Note: the PDK is modified. The flow below ran on IHP SG13G2 with a modified .lib file, in which the cells' delays, pin capacitances and power were randomly rescaled. The results are therefore not those of the original IHP SG13G2. The other PDK files (.lef, .gds, wire RC) are unchanged.

===== src/rtl/imem_loader_if.sv =====
// Byte-stream input and imem write-port bundle for imem_loader.
// master = stream source / imem observer, slave = the loader itself.
interface imem_loader_if #(
  parameter int unsigned ADDR_W = 16
);
  logic              in_valid;
  logic [7:0]        in_data;
  logic              in_ready;
  logic              imem_we;
  logic [ADDR_W-1:0] imem_addr;
  logic [15:0]       imem_wdata;

  modport master (
    output in_valid, in_data,
    input  in_ready, imem_we, imem_addr, imem_wdata
  );

  modport slave (
    input  in_valid, in_data,
    output in_ready, imem_we, imem_addr, imem_wdata
  );
endinterface


===== src/rtl/imem_loader.sv =====
// Boot loader: assembles a length-prefixed big-endian byte stream into 16-bit imem writes.
// Optional trailing XOR checksum byte when IMEM_LOADER_CHECKSUM_EN is defined.
module imem_loader #(
  parameter int unsigned DEPTH_WORDS = 2048,
  parameter int unsigned ADDR_W      = 16
) (
  input  logic        clk,
  input  logic        rst_n,
  input  logic        start,
  imem_loader_if.slave bus,
  output logic [15:0] words_loaded,
  output logic        busy,
  output logic        done,
  output logic        error,
  output logic        cpu_rst_n
);

`ifdef IMEM_LOADER_CHECKSUM_EN
  typedef enum logic [2:0] {LEN_HI, LEN_LO, DATA_HI, DATA_LO, CSUM, DONE, ERR} state_t;
  localparam state_t TAIL = CSUM;
  logic [7:0] csum;
`else
  typedef enum logic [2:0] {LEN_HI, LEN_LO, DATA_HI, DATA_LO, DONE, ERR} state_t;
  localparam state_t TAIL = DONE;
`endif

  state_t      state;
  state_t      nxt;
  logic [7:0]  len_hi;
  logic [15:0] n_words;
  logic [7:0]  data_hi;
  logic        xfer;
  logic [15:0] len_full;
  logic [15:0] wl_inc;

  assign xfer     = bus.in_valid && bus.in_ready;
  assign len_full = {len_hi, bus.in_data};
  assign wl_inc   = words_loaded + 16'd1;

  always_comb begin
    nxt = state;
    unique case (state)
      LEN_HI:  if (xfer) nxt = LEN_LO;
      LEN_LO: begin
        if (xfer) begin
          if (len_full == 16'd0)                 nxt = TAIL;
          else if (32'(len_full) > DEPTH_WORDS)  nxt = ERR;
          else                                   nxt = DATA_HI;
        end
      end
      DATA_HI: if (xfer) nxt = DATA_LO;
      DATA_LO: if (xfer) nxt = (wl_inc == n_words) ? TAIL : DATA_HI;
`ifdef IMEM_LOADER_CHECKSUM_EN
      CSUM:    if (xfer) nxt = (bus.in_data == csum) ? DONE : ERR;
`endif
      DONE:    if (start) nxt = LEN_HI;
      ERR:     if (start) nxt = LEN_HI;
      default: nxt = LEN_HI;
    endcase
  end

  // Status outputs are registered from the next state so they line up with it.
  always_ff @(posedge clk or negedge rst_n) begin
    if (!rst_n) begin
      state          <= LEN_HI;
      len_hi         <= '0;
      n_words        <= '0;
      data_hi        <= '0;
      words_loaded   <= '0;
      bus.in_ready   <= 1'b0;
      bus.imem_we    <= 1'b0;
      bus.imem_addr  <= '0;
      bus.imem_wdata <= '0;
      busy           <= 1'b0;
      done           <= 1'b0;
      error          <= 1'b0;
      cpu_rst_n      <= 1'b0;
`ifdef IMEM_LOADER_CHECKSUM_EN
      csum           <= '0;
`endif
    end else begin
      state        <= nxt;
      bus.in_ready <= (nxt != DONE) && (nxt != ERR);
      busy         <= (nxt != DONE) && (nxt != ERR);
      done         <= (nxt == DONE);
      error        <= (nxt == ERR);
      cpu_rst_n    <= (nxt == DONE);
      bus.imem_we  <= 1'b0;

      unique case (state)
        LEN_HI:  if (xfer) len_hi <= bus.in_data;
        LEN_LO: begin
          if (xfer) begin
            n_words      <= len_full;
            words_loaded <= '0;
          end
        end
        DATA_HI: if (xfer) data_hi <= bus.in_data;
        DATA_LO: begin
          if (xfer) begin
            bus.imem_we    <= 1'b1;
            bus.imem_wdata <= {data_hi, bus.in_data};
            bus.imem_addr  <= ADDR_W'({words_loaded, 1'b0});
            words_loaded   <= wl_inc;
          end
        end
        DONE, ERR: if (start) words_loaded <= '0;
        default: ;
      endcase

`ifdef IMEM_LOADER_CHECKSUM_EN
      if ((state == DONE || state == ERR) && start)
        csum <= '0;
      else if (xfer && state != CSUM)
        csum <= csum ^ bus.in_data;
`endif
    end
  end

  a_addr_even: assert property (@(posedge clk) disable iff (!rst_n) !bus.imem_addr[0]);

endmodule


===== src/flat_wrapper.sv =====
// flat-port wrapper written by rule: the top's interface ports become plain ports
module imem_loader_flat 
#(
  parameter int unsigned DEPTH_WORDS = 2048,
  parameter int unsigned ADDR_W      = 16
)
  (clk, rst_n, start, words_loaded, busy, done, error, cpu_rst_n, bus_in_valid, bus_in_data, bus_in_ready, bus_imem_we, bus_imem_addr, bus_imem_wdata);
  imem_loader_if #(.ADDR_W(ADDR_W)) bus_i ();
  input  logic clk;
  input  logic rst_n;
  input  logic start;
  output logic [15:0] words_loaded;
  output logic busy;
  output logic done;
  output logic error;
  output logic cpu_rst_n;
  input wire logic [$bits(bus_i.in_valid)-1:0] bus_in_valid;
  input wire logic [$bits(bus_i.in_data)-1:0] bus_in_data;
  output wire logic [$bits(bus_i.in_ready)-1:0] bus_in_ready;
  output wire logic [$bits(bus_i.imem_we)-1:0] bus_imem_we;
  output wire logic [$bits(bus_i.imem_addr)-1:0] bus_imem_addr;
  output wire logic [$bits(bus_i.imem_wdata)-1:0] bus_imem_wdata;
  assign bus_i.in_valid = bus_in_valid;
  assign bus_i.in_data = bus_in_data;
  assign bus_in_ready = bus_i.in_ready;
  assign bus_imem_we = bus_i.imem_we;
  assign bus_imem_addr = bus_i.imem_addr;
  assign bus_imem_wdata = bus_i.imem_wdata;
  imem_loader #(.DEPTH_WORDS(DEPTH_WORDS), .ADDR_W(ADDR_W)) u_core (.clk(clk), .rst_n(rst_n), .start(start), .bus(bus_i), .words_loaded(words_loaded), .busy(busy), .done(done), .error(error), .cpu_rst_n(cpu_rst_n));
endmodule

===== config.mk =====
export PLATFORM = ihp-sg13g2
export DESIGN_NAME = imem_loader_flat
export DESIGN_NICKNAME = d
export VERILOG_FILES = /design/src/rtl/imem_loader_if.sv /design/src/rtl/imem_loader.sv /design/src/flat_wrapper.sv
export SDC_FILE = /design/constraint.sdc
export NUM_CORES = 1
export LEC_CHECK = 0
export ABC_AREA = 1
export BUFFER_PORTS_ARGS = -buffer_cell sg13g2_buf_2
export CORE_AREA = 18 18 131 145
export CTS_BUF_LIST = sg13g2_buf_4 sg13g2_buf_8
export CTS_CLUSTER_DIAMETER = 60
export DETAILED_ROUTE_END_ITERATION = 6
export DIE_AREA = 0 0 149 163
export GPL_TIMING_DRIVEN = 0
export LIB_FILES = /design/modified/sg13g2_stdcell_typ_1p20V_25C.lib
export PLACE_DENSITY = 0.77
export SLEW_MARGIN = 40
export SYNTH_ARGS = -nofsm -noshare
export SYNTH_HDL_FRONTEND = slang
export SYNTH_SLANG_ARGS = --single-unit

===== constraint.sdc =====
create_clock -name clk -period 5.26 [get_ports clk]
set_clock_uncertainty 0.15 [all_clocks]
set_input_delay 1.052 -clock clk [delete_from_list [all_inputs] [get_ports clk]]
set_output_delay 1.052 -clock clk [all_outputs]
set_load 0.01 [all_outputs]

===== ihp-sg13g2_excerpts/config.mk =====
# From ihp-sg13g2/config.mk (excerpt)
# A value set with ?= is a default, which the design's own settings replace.
export DONT_USE_CELLS += \
sg13g2_lgcp_1 \
sg13g2_sighold \
sg13g2_slgcp_1 \
sg13g2_dfrbp_2
export MIN_ROUTING_LAYER    ?= Metal2
export MAX_ROUTING_LAYER    ?= Metal5

===== ihp-sg13g2_excerpts/tech.lef =====
# From ihp-sg13g2/lef/sg13g2_tech.lef (excerpt)
LAYER Metal2
  TYPE ROUTING ;
  DIRECTION VERTICAL ;
  PITCH 0.48 ;
  WIDTH 0.20 ;
END Metal2
LAYER Metal3
  TYPE ROUTING ;
  DIRECTION HORIZONTAL ;
  PITCH 0.42 ;
  WIDTH 0.20 ;
END Metal3
LAYER Metal4
  TYPE ROUTING ;
  DIRECTION VERTICAL ;
  PITCH 0.48 ;
  WIDTH 0.20 ;
END Metal4
LAYER Metal5
  TYPE ROUTING ;
  DIRECTION HORIZONTAL ;
  PITCH 0.42 ;
  WIDTH 0.20 ;
END Metal5
# From ihp-sg13g2/lef/sg13g2_stdcell.lef (excerpt)
SITE CoreSite
  CLASS CORE ;
  SIZE 0.48 BY 3.78 ;
END CoreSite

===== ihp-sg13g2_excerpts/setRC.tcl =====
# From ihp-sg13g2/setRC.tcl (excerpt)
# kohm/um and pF/um, for estimates until the routed wires are extracted.
set_layer_rc -layer Metal2 -resistance 2.53519E-03 -capacitance 1.69121E-04
set_layer_rc -layer Metal3 -resistance 1.54329E-03 -capacitance 1.82832E-04
set_layer_rc -layer Metal4 -resistance 6.31424E-04 -capacitance 1.66454E-04
set_layer_rc -layer Metal5 -resistance 6.84051E-04 -capacitance 8.57431E-05
set_wire_rc -signal -resistance 2.07259E-03 -capacitance 1.73072E-04
set_wire_rc -clock -resistance 2.48603E-03 -capacitance 1.44812E-04

===== ihp-sg13g2_excerpts/modified/cells.lib =====
/* modified .lib: these are not the original PDK's values */
/* An excerpt, not the whole library; the values are the modified ones that the flow read. It holds,
   for a selection of cell families, the type with the most instances after synthesis (run 1). It
   also covers part of the worst setup path after synthesis (run 1). Some of that path's arcs have
   their delay table, with only the index points near the path's slews and loads. Of an arc's
   conditions, only those that set its delay on the path are kept. Further tables are examples, with
   their first few index points only. Other cells, attributes and tables are omitted. */
/* /design/modified/sg13g2_stdcell_typ_1p20V_25C.lib (modified) */
library (sg13g2_stdcell_typ_1p20V_25C) {
  delay_model : table_lookup;
  capacitive_load_unit (1,pf);
  leakage_power_unit : "1pW";
  time_unit : "1ns";
  voltage_unit : "1V";
  nom_voltage : 1.2;
  power_lut_template (POWER_7x7ds1) {
    variable_1 : input_transition_time;
    variable_2 : total_output_net_capacitance;
  }
  lu_table_template (TIMING_DELAY_7x7ds1) {
    variable_1 : input_net_transition;
    variable_2 : total_output_net_capacitance;
  }
  power_lut_template (passive_POWER_7x1ds1) {
    variable_1 : input_transition_time;
  }
  cell (sg13g2_a21o_1) {
    area : 12.7008;
    cell_leakage_power : 188.372;
    pin (X) {
      direction : "output";
      function : "((A1*A2)+B1)";
      max_capacitance : 0.3;
      timing () {
        related_pin : "A1";
        timing_sense : positive_unate;
        timing_type : combinational;
        cell_rise (TIMING_DELAY_7x7ds1) {
          index_1 ("0.0186, 0.0966, 0.174");
          index_2 ("0.001, 0.0234");
          values ( \
            "0.12923, 0.242336", \
            "0.186629, 0.299934", \
            "0.227307, 0.34241" \
          );
        }
      }
    }
    pin (A1) {
      direction : "input";
      capacitance : 0.00244582;
    }
    pin (A2) {
      direction : "input";
      capacitance : 0.00252661;
    }
    pin (B1) {
      direction : "input";
      capacitance : 0.00236847;
    }
  }
  cell (sg13g2_and2_1) {
    area : 9.072;
    pin (X) {
      direction : "output";
      function : "(A*B)";
      max_capacitance : 0.3;
      timing () {
        related_pin : "A";
        timing_sense : positive_unate;
        timing_type : combinational;
        cell_rise (TIMING_DELAY_7x7ds1) {
          index_1 ("0.0966, 0.174");
          index_2 ("0.001, 0.0234");
          values ( \
            "0.0955326, 0.163198", \
            "0.116023, 0.184489" \
          );
        }
      }
    }
    pin (A) {
      direction : "input";
      capacitance : 0.00289852;
    }
    pin (B) {
      direction : "input";
      capacitance : 0.00289118;
    }
  }
  cell (sg13g2_and3_1) {
    area : 12.7008;
    cell_leakage_power : 112.93;
    pin (X) {
      direction : "output";
      function : "(A*B*C)";
      max_capacitance : 0.3;
    }
    pin (A) {
      direction : "input";
      capacitance : 0.00289072;
    }
    pin (B) {
      direction : "input";
      capacitance : 0.00286643;
    }
    pin (C) {
      direction : "input";
      capacitance : 0.00287563;
    }
  }
  cell (sg13g2_buf_1) {
    area : 7.2576;
    cell_leakage_power : 142.309;
    pin (X) {
      direction : "output";
      function : "A";
      max_capacitance : 0.3;
      timing () {
        related_pin : "A";
        timing_sense : positive_unate;
        timing_type : combinational;
        cell_rise (TIMING_DELAY_7x7ds1) {
          index_1 ("0.0186, 0.0966, 0.174");
          index_2 ("0.001, 0.0234");
          values ( \
            "0.0656052, 0.152216", \
            "0.109526, 0.196981", \
            "0.137, 0.225428" \
          );
        }
      }
    }
    pin (A) {
      direction : "input";
      capacitance : 0.00185598;
    }
  }
  cell (sg13g2_dfrbpq_1) {
    area : 48.9888;
    cell_leakage_power : 755.564;
    pin (Q) {
      direction : "output";
      function : "IQ";
      max_capacitance : 0.3;
      timing () {
        related_pin : "CLK";
        timing_sense : non_unate;
        timing_type : rising_edge;
        cell_rise (TIMING_DELAY_7x7ds1) {
          index_1 ("0.0186, 0.0966");
          index_2 ("0.0234, 0.039");
          values ( \
            "0.283592, 0.339036", \
            "0.332419, 0.388012" \
          );
        }
      }
    }
    pin (CLK) {
      direction : "input";
      capacitance : 0.00235423;
      internal_power () {
        rise_power (passive_POWER_7x1ds1) {
          index_1 ("0.0186, 0.0966, 0.174");
          values ( \
            "0.00806416, 0.00778216, 0.00780144" \
          );
        }
      }
    }
    pin (D) {
      direction : "input";
      capacitance : 0.00120668;
    }
    pin (RESET_B) {
      direction : "input";
      capacitance : 0.00432366;
    }
    ff (IQ,IQN) {
      clear : "RESET_B'";
      clocked_on : "CLK";
      next_state : "D";
    }
  }
  cell (sg13g2_inv_1) {
    area : 5.4432;
    cell_leakage_power : 100.175;
    pin (Y) {
      direction : "output";
      function : "!(A)";
      max_capacitance : 0.3;
      timing () {
        related_pin : "A";
        timing_sense : negative_unate;
        timing_type : combinational;
        cell_rise (TIMING_DELAY_7x7ds1) {
          index_1 ("0.0186, 0.0966");
          index_2 ("0.001, 0.0234");
          values ( \
            "0.0294075, 0.121403", \
            "0.0569618, 0.182152" \
          );
        }
      }
    }
    pin (A) {
      direction : "input";
      capacitance : 0.00246601;
    }
  }
  cell (sg13g2_mux2_1) {
    area : 18.144;
    cell_leakage_power : 285.753;
    pin (X) {
      direction : "output";
      function : "(!S*A0)+(S*A1)";
      max_capacitance : 0.3;
      timing () {
        related_pin : "A0";
        timing_sense : positive_unate;
        timing_type : combinational;
        cell_rise (TIMING_DELAY_7x7ds1) {
          index_1 ("0.0186, 0.0966");
          index_2 ("0.001, 0.0234");
          values ( \
            "0.0917597, 0.173782", \
            "0.133007, 0.215416" \
          );
        }
      }
    }
    pin (A0) {
      direction : "input";
      capacitance : 0.00214102;
    }
    pin (A1) {
      direction : "input";
      capacitance : 0.00222115;
    }
    pin (S) {
      direction : "input";
      capacitance : 0.00388874;
    }
  }
  cell (sg13g2_nand2_1) {
    area : 7.2576;
    cell_leakage_power : 128.368;
    pin (Y) {
      direction : "output";
      function : "!(A*B)";
      max_capacitance : 0.3;
      internal_power () {
        related_pin : "B";
        rise_power (POWER_7x7ds1) {
          index_1 ("0.0186, 0.0966, 0.174");
          index_2 ("0.001, 0.0234");
          values ( \
            "0.00159206, 0.00171248", \
            "0.00146756, 0.00160138", \
            "0.00156251, 0.00155105" \
          );
        }
      }
    }
    pin (A) {
      direction : "input";
      capacitance : 0.00242418;
    }
    pin (B) {
      direction : "input";
      capacitance : 0.00250162;
    }
  }
  cell (sg13g2_nand2_2) {
    area : 10.8864;
    pin (Y) {
      direction : "output";
      function : "!(A*B)";
      max_capacitance : 0.6;
      timing () {
        related_pin : "A";
        timing_sense : negative_unate;
        timing_type : combinational;
        cell_fall (TIMING_DELAY_7x7ds1) {
          index_1 ("0.174, 0.3294, 0.6408");
          index_2 ("0.001, 0.0468");
          values ( \
            "0.0894799, 0.304648", \
            "0.112977, 0.388377", \
            "0.147025, 0.513162" \
          );
        }
      }
    }
    pin (A) {
      direction : "input";
      capacitance : 0.00469696;
    }
    pin (B) {
      direction : "input";
      capacitance : 0.00479903;
    }
  }
  cell (sg13g2_nor2_1) {
    area : 7.2576;
    cell_leakage_power : 107.801;
    pin (Y) {
      direction : "output";
      function : "!(A+B)";
      max_capacitance : 0.3;
    }
    pin (A) {
      direction : "input";
      capacitance : 0.00234132;
    }
    pin (B) {
      direction : "input";
      capacitance : 0.00224768;
    }
  }
  cell (sg13g2_nor3_2) {
    area : 16.3296;
    pin (Y) {
      direction : "output";
      function : "!(A+B+C)";
      max_capacitance : 0.6;
      timing () {
        related_pin : "C";
        timing_sense : negative_unate;
        timing_type : combinational;
        cell_rise (TIMING_DELAY_7x7ds1) {
          index_1 ("0.0186, 0.0966, 0.174, 0.3294");
          index_2 ("0.001, 0.0468");
          values ( \
            "0.0648171, 0.354936", \
            "0.0973384, 0.395975", \
            "0.117308, 0.438827", \
            "0.144743, 0.521931" \
          );
        }
      }
    }
    pin (A) {
      direction : "input";
      capacitance : 0.00443496;
    }
    pin (B) {
      direction : "input";
      capacitance : 0.00442889;
    }
    pin (C) {
      direction : "input";
      capacitance : 0.00429032;
    }
  }
  cell (sg13g2_o21ai_1) {
    area : 9.072;
    cell_leakage_power : 193.759;
    pin (Y) {
      direction : "output";
      function : "!((A1+A2)*B1)";
      max_capacitance : 0.3;
      timing () {
        related_pin : "A2";
        timing_sense : negative_unate;
        timing_type : combinational;
        cell_rise (TIMING_DELAY_7x7ds1) {
          index_1 ("0.0186, 0.0966, 0.174");
          index_2 ("0.001, 0.0234");
          values ( \
            "0.0573141, 0.212037", \
            "0.0861395, 0.246952", \
            "0.106371, 0.281059" \
          );
        }
      }
      internal_power () {
        related_pin : "B1";
        rise_power (POWER_7x7ds1) {
          index_1 ("0.0186, 0.0966");
          index_2 ("0.001, 0.0234");
          values ( \
            "0.000914854, 0.00119228", \
            "0.000832005, 0.00106478" \
          );
        }
      }
    }
    pin (A1) {
      direction : "input";
      capacitance : 0.00266352;
    }
    pin (A2) {
      direction : "input";
      capacitance : 0.00263907;
    }
    pin (B1) {
      direction : "input";
      capacitance : 0.00253561;
    }
  }
  cell (sg13g2_tielo) {
    area : 7.2576;
    cell_leakage_power : 59.5834;
    pin (L_LO) {
      direction : "output";
      function : "0";
    }
  }
  cell (sg13g2_xnor2_1) {
    area : 14.5152;
    cell_leakage_power : 148.023;
    pin (Y) {
      direction : "output";
      function : "!(A^B)";
      max_capacitance : 0.3;
      timing () {
        related_pin : "B";
        timing_sense : positive_unate;
        timing_type : combinational;
        when : "A";
        cell_rise (TIMING_DELAY_7x7ds1) {
          index_1 ("0.0966, 0.174");
          index_2 ("0.001, 0.0234");
          values ( \
            "0.0973211, 0.163602", \
            "0.118029, 0.185177" \
          );
        }
      }
      timing () {
        related_pin : "B";
        timing_sense : non_unate;
        timing_type : combinational;
        cell_rise (TIMING_DELAY_7x7ds1) {
          index_1 ("0.0966, 0.174");
          index_2 ("0.001, 0.0234");
          values ( \
            "0.0731759, 0.209736", \
            "0.0903915, 0.242982" \
          );
        }
      }
    }
    pin (A) {
      direction : "input";
      capacitance : 0.00489096;
    }
    pin (B) {
      direction : "input";
      capacitance : 0.00442683;
    }
  }
}

The following results are with the modified .lib, not the original.
## Yosys cells after proc, flatten, opt, wreduce, memory -nomap -nowiden

Cells that the tools add are included.

- Register bits: 86
- Word-level logic and storage cells: 52

- Add/subtract/negate cells: 1
- Mux-type cells: 15
- Magnitude comparators: 1
- Equal/unequal tests: 13
- Reductions and logical operators: 11

Operator list:

| cell | count |
|---|---|
| $mux 16 | 3 |
| $pmux 16 s3 | 1 |
| $mux 3 | 8 |
| $add 16x1->16 const B | 1 |
| $eq 16x16->1 | 1 |
| $gt 16x12->1 const B | 1 |
| $logic_not 16->1 | 1 |
| $pmux 3 s5 | 1 |
| $eq 3x3->1 const B | 4 |
| $reduce_and 2->1 | 4 |
| $eq 3x2->1 const B | 2 |
| $ne 2x1->1 const B | 3 |
| $ne 3x3->1 const B | 2 |
| $reduce_and 4->1 | 1 |
| $eq 3x1->1 const B | 1 |
| $logic_not 3->1 | 1 |
| $reduce_bool 3->1 | 1 |
| $logic_and 1x1->1 | 2 |
| $mux 1 | 2 |
| $reduce_or 2->1 | 1 |

## Longest topological paths before layout

Gate-level depths: netlist (run 1).

- Word-level depth: 7
- Gate-level depth with buffers: 17

## Worst setup path before layout (run 1)

Ideal clock, no wire load.

- Kind: reg2reg
- Start point: register u_core.words_loaded[0]
- End point: register u_core.done
- Stages on the path, launching flop included: 13
- Setup time: 149 ps
- Setup slack: 2,725 ps
- Required time: 4,961 ps
- Data arrival time: 2,236 ps
- Clock period less this slack: 2,535 ps
- Cell sequence: dfrbpq_1 nand2_2 nor3_2 nand4_1 nor3_2 nand3_1 nor3_2 nand3_1 xnor2_1 xnor2_1 nand3_1 o21ai_1 and2_1

- Cells in the longest elaborated chain, start to end: 6

Ends and longest elaborated chain:

| item | line | source |
|---|---|---|
| start: declaration | imem_loader.sv:11 | `output logic [15:0] words_loaded,` |
| start signal: assignment | imem_loader.sv:104 | `words_loaded <= wl_inc;` |
| $add 16x1->16 | imem_loader.sv:38 | `assign wl_inc = words_loaded + 16'd1;` |
| $eq 16x16->1 | imem_loader.sv:52 | `DATA_LO: if (xfer) nxt = (wl_inc == n_words) ? TAIL : DATA_HI;` |
| $mux 3 (2 in series) | imem_loader.sv:52 |  |
| $pmux 3 s5 | imem_loader.sv:42 | `unique case (state)` |
| named net u_core.nxt[2] | imem_loader.sv:28 | `state_t nxt;` |
| $eq 3x3->1 | imem_loader.sv:85 | `done <= (nxt == DONE);` |
| end signal: assignment | imem_loader.sv:85 |  |
| end: declaration | imem_loader.sv:13 | `output logic done,` |

The timed path passes the listed nets, and every way through them passes these cells.
A chain may end at the register's enable or synchronous reset.

## Worst setup path after layout (run 1)

- Start point: register u_core.words_loaded[0]
- End point: register u_core.error

- Cells in the longest elaborated chain, start to end: 6

Ends and longest elaborated chain:

| item | line | source |
|---|---|---|
| $add 16x1->16 | imem_loader.sv:38 |  |
| $eq 16x16->1 | imem_loader.sv:52 |  |
| $mux 3 (2 in series) | imem_loader.sv:52 |  |
| $pmux 3 s5 | imem_loader.sv:42 |  |
| named net u_core.nxt[2] | imem_loader.sv:28 |  |
| $eq 3x3->1 | imem_loader.sv:86 | `error <= (nxt == ERR);` |
| end signal: assignment | imem_loader.sv:86 |  |
| end: declaration | imem_loader.sv:14 | `output logic error,` |

The timed path passes the listed nets, and every way through them passes these cells.

## The excerpt's cells in the synthesized netlist (run 1)

Instances and area:

| cell | count | area of all instances (um^2) |
|---|---|---|
| dfrbpq_1 | 86 | 4,213.0 |
| nand2_1 | 75 | 544.3 |
| o21ai_1 | 67 | 607.8 |
| inv_1 | 37 | 201.4 |
| xnor2_1 | 27 | 391.9 |
| nor2_1 | 18 | 130.6 |
| buf_1 | 17 | 123.4 |
| mux2_1 | 15 | 272.2 |
| nor3_2 | 3 | 49.0 |
| a21o_1 | 2 | 25.4 |
| and3_1 | 2 | 25.4 |
| and2_1 | 2 | 18.1 |
| nand2_2 | 1 | 10.9 |
| tielo | 1 | 7.3 |
| other types (8) | 23 | 234.1 |
| total | 376 | 6,854.8 |

## Slew, load and delay along the worst setup path after synthesis (run 1)

Ideal clock, no wire load.

- Kind: reg2reg
- Launch clock arrival: 0.0000 ns

Arc by arc:

| cell | pins | transitions | input transition (ns) | fanout | load capacitance (pF) | arc delay (ns) |
|---|---|---|---|---|---|---|
| dfrbpq_1 | CLK to Q | rise to rise | 0.0000 | 7 | 0.0324 | 0.3038 |
| nand2_2 | A to Y | rise to fall | 0.1780 | 2 | 0.0086 | 0.1259 |
| nor3_2 | C to Y | fall to rise | 0.0944 | 3 | 0.0093 | 0.1508 |
| nand4_1 | A to Y | rise to fall | 0.1465 | 3 | 0.0108 | 0.2670 |
| nor3_2 | C to Y | fall to rise | 0.2465 | 3 | 0.0094 | 0.1935 |
| nand3_1 | A to Y | rise to fall | 0.1762 | 3 | 0.0108 | 0.2350 |
| nor3_2 | C to Y | fall to rise | 0.1974 | 3 | 0.0094 | 0.1816 |
| nand3_1 | A to Y | rise to fall | 0.1668 | 1 | 0.0044 | 0.1616 |
| xnor2_1 | B to Y | fall to rise | 0.1262 | 2 | 0.0072 | 0.1195 |
| xnor2_1 | B to Y | rise to rise | 0.1013 | 1 | 0.0026 | 0.1034 |
| nand3_1 | B to Y | rise to fall | 0.0636 | 2 | 0.0050 | 0.1380 |
| o21ai_1 | A2 to Y | fall to rise | 0.1034 | 4 | 0.0095 | 0.1495 |
| and2_1 | A to X | rise to rise | 0.1347 | 1 | 0.0012 | 0.1062 |

- Data arrival time: 2.2358 ns
- Required time: 4.9607 ns
- Setup slack: 2.7249 ns

The following results are with the modified .lib, not the original.
==> results of run 1 <==
## stage by stage
step,total power [uW],setup WS (ns),hold slack (ns)
2_1_floorplan,1100,2.72,0.187
3_3_place_gp,1220,2.13,0.200
3_5_place_dp,1260,1.74,0.206
4_1_cts,1540,2.14,0.224
5_1_grt,1630,1.82,0.242
6_report,1520,2.14,0.221
## registers in the layout, summed over array words and instances (netlist names), 3 cells and up
| register | flops |
|---|---|
| u_core.bus.imem_wdata | 16 |
| u_core.n_words | 16 |
| u_core.words_loaded | 16 |
| u_core.bus.imem_addr | 15 |
| u_core.data_hi | 8 |
| u_core.len_hi | 8 |
| u_core.state | 3 |
## cells in the mapped netlist (all sizes together)
library cell  count  share of area, %
a21o              2              0.37
a21oi             2              0.26
and2              2              0.26
and3              2              0.37
buf              17               1.8
dfrbpq           86                61
inv              39               3.1
mux2             15               4.0
nand2            76               8.1
nand3             8               1.1
nand4             1              0.16
nor2             19               2.1
nor3              6               1.1
nor4              2              0.32
o21ai            67               8.9
tielo             1              0.11
xnor2            27               5.7
xor2              4              0.85
## worst register-to-register path, stage delays in order (launching register included)
cell and delay, ns:
dfrbpq_1 0.35, nand2_2 0.14, nor3_2 0.20, nand4_1 0.37, nor3_2 0.24, nand3_1 0.30, nor3_2 0.23, nand3_1 0.20
xnor2_1 0.15, xnor2_1 0.11, nand3_1 0.18, o21ai_1 0.23, and2_1 0.13
## layer usage
layer	global-route usage, %	vias to the layer above	wire (um)
Metal1	-	1520	-
Metal2	19.3	1364	7000
Metal3	12.0	31	5770
Metal4	0	0	134
Metal5	0	-	0
## cell type report
class	instances	area, sq um
Tie cell	1	7.26
Clock inverter	10	54.4
Clock buffer	17	392
Fill cell	744	5920
Inverter	39	216
Buffer	17	123
Timing Repair Buffer	93	791
Multi-Input combinational cell	233	2300
Sequential cell	86	4210
## final timing paths
kind / startpoint / end / slack (ns) / depth (start not counted)
setup / recovery: u_core.words_loaded[0]$_DFFE_PN0P_ / u_core.error$_DFF_PN0_ / 2.14 / 12
hold / removal: u_core.bus.imem_addr[3]$_DFFE_PN0P_ / u_core.bus.imem_addr[3]$_DFFE_PN0P_ / 0.22 / 2
setup reg to reg: u_core.words_loaded[0]$_DFFE_PN0P_ / u_core.error$_DFF_PN0_ / 2.14 / 12
hold reg to reg: u_core.bus.imem_addr[3]$_DFFE_PN0P_ / u_core.bus.imem_addr[3]$_DFFE_PN0P_ / 0.22 / 2
max in group asynchronous: rst_n / u_core.n_words[3]$_DFFE_PN0P_ / 3.47 / 4
min in group asynchronous: rst_n / u_core.words_loaded[15]$_DFFE_PN0P_ / 1.06 / 3
## layout by cell type (no fill, tap or decap)
master | netlist | routed
tielo | 1 | 1
nor3_2 | 3 | 3
dfrbpq_1 | 86 | 86
a21oi_1 | 2 | 2
nor2_1 | 18 | 18
nor4_1 | 2 | 2
a21o_1 | 2 | 2
o21ai_1 | 67 | 67
nand4_1 | 1 | 1
nand2_2 | 1 | 1
and2_1 | 2 | 2
nor2_2 | 1 | 1
and3_1 | 2 | 2
buf_2 | 0 | 64
nor3_1 | 3 | 3
xor2_1 | 4 | 4
buf_4 | 0 | 1
inv_2 | 2 | 2
xnor2_1 | 27 | 27
buf_8 | 0 | 16
buf_1 | 17 | 46
mux2_1 | 15 | 15
inv_1 | 37 | 47
nand3_1 | 8 | 8
nand2_1 | 75 | 75
## power groups by stage
stage	combinational (uW)	sequential [uW]	clock, uW
6_report	308	935	281
5_1_grt	358	953	315
4_1_cts	314	935	287
3_5_place_dp	312	943	0
3_3_place_gp	287	936	0
2_1_floorplan	164	940	0
## cell families after synthesis
group	after synthesis	share of synthesized area, %
simple gates	116	13.4
mux	15	3.97
compound gates	71	9.50
buf+inv	56	4.95
flops	86	61.5
xor+xnor	31	6.56
other cells	1	0.106
==> flow_summary.json, run 1 <==
{
  "status": "finished with violations",
  "violations": "max-fanout violations",
  "end_kind": "flip-flop",
  "dp.cells": 469,
  "initial_core_util_pct": 48.9,
  "critPathMaxFanout": 7,
  "grt-ovfl-total": 0,
  "antenna_cells": 0,
  "cp-start-kind": "flip-flop",
  "drtPass1Iterations": 4,
  "synth-seq-cells": 86,
  "arrival_ns": 3.24,
  "hold_violations": 0,
  "tapCellCount": 0,
  "numClockSinks": 86,
  "die_h_um": 163,
  "grt_use_total_pct": 7.63,
  "powerDensity_nw_per_um2": 188,
  "cts_tree": "built",
  "cts_root_buf": "buf_4",
  "gp_congestion": 0.528,
  "drt_iter0_drc": 158,
  "worst_path_max_delay_cell": "nand4_1",
  "p_clk_share_pct": 18.5,
  "maxSlewHeadroom_pct": 81.2,
  "post-route-min-period_ns": 3.12,
  "utilization_pct": 57.8,
  "syn_to_final_growth_pct": 18.1,
  "seq_power_share_pct": 61.3,
  "postCtsSetupRepairBufs": 0,
  "fmax_mhz": 321,
  "grt_max_degree": 17,
  "die_area_sq_um": 24300,
  "synth.distinct_cells": 22,
  "switching_power_uw": 418,
  "clk_pin_slew_ns": 0.04,
  "post_cts_resized": 0,
  "drcViolationCount": 0,
  "drv_fanout": 1,
  "finalCritPeriodShare_pct": 59.3,
  "worstSetupPathType": "reg -> reg",
  "postRouteAntennaNets": 0,
  "antenna_found_initial": 0,
  "chipWidth_um": 149,
  "drt-total-wl_um": 12900,
  "cts_hold_buf": 0,
  "power.share.switching_pct": 27.5,
  "max-vdd-ir-drop_mv": 2.26,
  "fp.coreArea_sq_um": 14000,
  "p_leak_uw": 0.463,
  "final_area_sq_um": 8090,
  "wire_per_inst_um": 26.0,
  "grt_pass1_wl_um": 20400,
  "cp_top_family": "simple AND/OR/NAND/NOR gates",
  "synth_cells": 376,
  "yosysSeqAreaShare_pct": 61.5,
  "nNetsFinal": 500,
  "cts_made_buffers": 17,
  "htreeDepth": 4,
  "fin_cells": 496,
  "setup_tns_ns": 0,
  "syn-cell-area_sq_um": 6850,
  "fp-row-count": 33,
  "path_buf_inv": 0,
  "holdCritPathClass": "reg -> reg",
  "combPwrFrac_pct": 20.2,
  "clockBufferDepth": 2,
  "ioPinCount": 66,
  "dp_hpwl_um": 10100,
  "syn_nets": 388,
  "internal_power_uw": 1110,
  "via_count": 2915,
  "drv_cap": 0,
  "grt_pass1_vias": 3082,
  "layout-drive-gt1-share_pct": 17.7,
  "tightest_slew_ns": 0.472,
  "rsz0062_at_grt": "no",
  "crit_chain": "nand2_2 > nor3_2 > nand4_1 > nor3_2 > nand3_1 > nor3_2 > nand3_1 > xnor2_1 > xnor2_1 > nand3_1 > o21ai_1 > and2_1",
  "max_stage_delay_ns": 0.37,
  "yosysWarningCount": 1,
  "finalSetupViolCount": 0,
  "syn_avg_cell_area_sq_um": 18.2,
  "drt-vias-per-instance": 5.88,
  "dpl-instance-area_sq_um": 7650,
  "clk_latency_ns": 0.42,
  "cp.required_ns": 5.39,
  "slew_violations": 0,
  "portBuffers": 64
}
Note: power is estimated with default switching activity, not from simulation.
==> run 2: changes to the inputs <==
--- a/config.mk
+++ b/config.mk
@@ -14,7 +14,7 @@
 export DIE_AREA = 0 0 149 163
 export GPL_TIMING_DRIVEN = 0
 export LIB_FILES = /design/modified/sg13g2_stdcell_typ_1p20V_25C.lib
-export PLACE_DENSITY = 0.77
+export PLACE_DENSITY = 0.8
 export SLEW_MARGIN = 40
 export SYNTH_ARGS = -nofsm -noshare
 export SYNTH_HDL_FRONTEND = slang
==> constraint.sdc (replaced) <==
create_clock -name clk -period 2.6 [get_ports clk]
set_clock_uncertainty 0.15 [all_clocks]
set_input_delay 0.52 -clock clk [delete_from_list [all_inputs] [get_ports clk]]
set_output_delay 0.52 -clock clk [all_outputs]
set_load 0.01 [all_outputs]
The following results are with the modified .lib, not the original.
==> run 2 against run 1 <==
The run ends with max-fanout violations, negative setup slack unresolved. Clock-buffer cell count stayed put. Critical endpoint is now u_core.done$_DFF_PN0_. Critical path type unchanged. Combinational power is 110% higher. Sequential share of layout area is 0.99 points lower. Hold slack worse by 0.0094 ns.
==> flow_summary.json, run 2 (synthesis gave the netlist of run 1 again) <==
{
  "drcViolationCount": 0,
  "p_leak_uw": 0.460,
  "slew_violations": 0,
  "ioPinCount": 66,
  "largestRegisters": "u_core.bus.imem_wdata x16, u_core.n_words x16, u_core.words_loaded x16",
  "die_area_sq_um": 24300,
  "nNetsFinal": 519,
  "worstSetupPathType": "reg -> reg",
  "end_kind": "flip-flop",
  "dpl-instance-area_sq_um": 7630,
  "drtPass1Iterations": 4,
  "violations": "max-fanout violations, negative setup slack",
  "fp.coreArea_sq_um": 14000,
  "cts_made_buffers": 17,
  "die_h_um": 163,
  "drt-total-wl_um": 13700,
  "cts_hold_buf": 0,
  "grt_pass1_wl_um": 21200,
  "dp.cells": 467,
  "numClockSinks": 86,
  "path_buf_inv": 1,
  "setup_ws_ns": -0.0275,
  "drv_fanout": 1,
  "post-route-min-period_ns": 2.63,
  "layout-drive-gt1-share_pct": 19.2,
  "grt-ovfl-total": 0,
  "final_cell_mix": "83 x dfrbpq_1, 75 x nand2_1, 69 x buf_2, 67 x o21ai_1, 60 x buf_1",
  "critPathMaxFanout": 4,
  "clk_latency_ns": 0.43,
  "initial_core_util_pct": 48.9,
  "antenna_cells": 0,
  "finalCritPeriodShare_pct": 101,
  "final_common_cell": "dfrbpq_1",
  "portBuffers": 64,
  "antenna_found_initial": 0,
  "gp_congestion": 0.517,
  "cp_top_family": "simple AND/OR/NAND/NOR gates",
  "chipWidth_um": 149,
  "fin_cells": 515,
  "drv_cap": 0,
  "holdCritPathClass": "in -> reg",
  "rsz0062_at_grt": "yes",
  "htreeDepth": 4,
  "final_area_sq_um": 8260,
  "powerDensity_nw_per_um2": 376,
  "cp-start-kind": "flip-flop",
  "syn_to_final_growth_pct": 20.5,
  "dp_hpwl_um": 10300,
  "status": "finished with violations",
  "clk_pin_slew_ns": 0.05,
  "via_count": 2997,
  "wl_metal2_um": 7370,
  "cts_root_buf": "buf_4",
  "grt_max_degree": 17,
  "drt-vias-per-instance": 5.82,
  "postRouteAntennaNets": 0,
  "tightest_slew_ns": 0.303,
  "drt_iter0_drc": 180,
  "metal3WireLength_um": 5860,
  "cp.required_ns": 2.73,
  "grt_pass1_vias": 3116,
  "tapCellCount": 0,
  "crit_chain": "nand2_2 > nor3_2 > nand4_1 > nor3_2 > nand3_1 > buf_2 > nor2_1 > xnor2_1 > xnor2_1 > and3_1 > nand3_1 > o21ai_1 > and2_1",
  "fmax_mhz": 381,
  "whs_ns": 0.211,
  "worst_path_max_delay_cell": "dfrbpq_2",
  "max_stage_delay_ns": 0.25,
  "dpl_worst_slack_ns": -0.500,
  "cts_tree": "built",
  "clockBufferDepth": 2,
  "grt_use_total_pct": 7.95,
  "wire_per_inst_um": 26.5,
  "fp-row-count": 33,
  "finalSetupViolCount": 3,
  "arrival_ns": 2.76,
  "routed-wl-metal4_um": 420,
  "maxSlewHeadroom_pct": 87.9,
  "hold_violations": 0,
  "max-vdd-ir-drop_mv": 5.45
}
## run 2: cell count changes in the layout (fill, tap and decap cells not counted), sizes merged
| cell | previous run | this run |
|---|---|---|
| buf | 127 | 146 |
## run 2: cell type report
cell class / instances / area (sq um)
fillers: 720 / 5750
inverters: 39 / 220
multi-input cells: 233 / 2310
repair buffers: 112 / 938
clock buffers: 17 / 392
tie cells: 1 / 7.26
clock inverters: 10 / 54.4
flip-flops and latches: 86 / 4220
plain buffers: 17 / 123
## run 2: through the flow
step	setup TNS [ns]	total power [uW]	util (%)
2_1_floorplan	0	2230	-
3_3_place_gp	-1.61	2470	53.1
3_5_place_dp	-4.87	2540	54.5
4_1_cts	-0.370	3120	58.3
5_1_grt	-1.55	3300	58.9
6_report	-0.0674	3110	58.9
## run 2: final timing paths
| path | start | endpoint | slack [ns] | depth (start not counted) |
|---|---|---|---|---|
| max | u_core.words_loaded[0]$_DFFE_PN0P_ | u_core.done$_DFF_PN0_ | -0.03 | 13 |
| min in group asynchronous | rst_n | u_core.state[1]$_DFF_PN0_ | 0.39 | 2 |
| max in group asynchronous | rst_n | u_core.bus.imem_wdata[11]$_DFFE_PN0P_ | 1.24 | 4 |
| min | bus_in_data[3] | u_core.n_words[3]$_DFFE_PN0P_ | 0.21 | 3 |
| max reg2reg | u_core.words_loaded[0]$_DFFE_PN0P_ | u_core.done$_DFF_PN0_ | -0.03 | 13 |
| min reg2reg | u_core.bus.imem_wdata[3]$_DFFE_PN0P_ | u_core.bus.imem_wdata[3]$_DFFE_PN0P_ | 0.23 | 2 |
## run 2: worst register-to-register path: stages, from the launching register on
cell	delay (ns)
dfrbpq_2	0.25
nand2_2	0.10
nor3_2	0.15
nand4_1	0.25
nor3_2	0.19
nand3_1	0.21
buf_2	0.18
nor2_1	0.11
xnor2_1	0.12
xnor2_1	0.11
and3_1	0.14
nand3_1	0.17
o21ai_1	0.23
and2_1	0.14
## run 2: power breakdown
| group | switching [uW] | internal (uW) | total (uW) |
|---|---|---|---|
| registers | 146 | 1740 | 1890 |
| logic | 422 | 231 | 653 |
| clock network | 299 | 268 | 567 |
| total | 867 | 2240 | 3110 |
## run 2: routing by layer
metal | vias to the layer above | track usage [%] | part of all wire [%]
Metal1 | 1555 | - | -
Metal2 | 1374 | 20.0 | 54
Metal3 | 68 | 12.5 | 43
Metal4 | 0 | 0.209 | 3.1
Metal5 | - | 0 | 0
## run 2: timing repair
action                                 4_1_cts  5_1_grt
endpoints found under the hold margin        0        0
pin swaps                                   11        9
setup endpoints to repair                   11       13
setup buffers                               11       13
resized for setup                            4        8
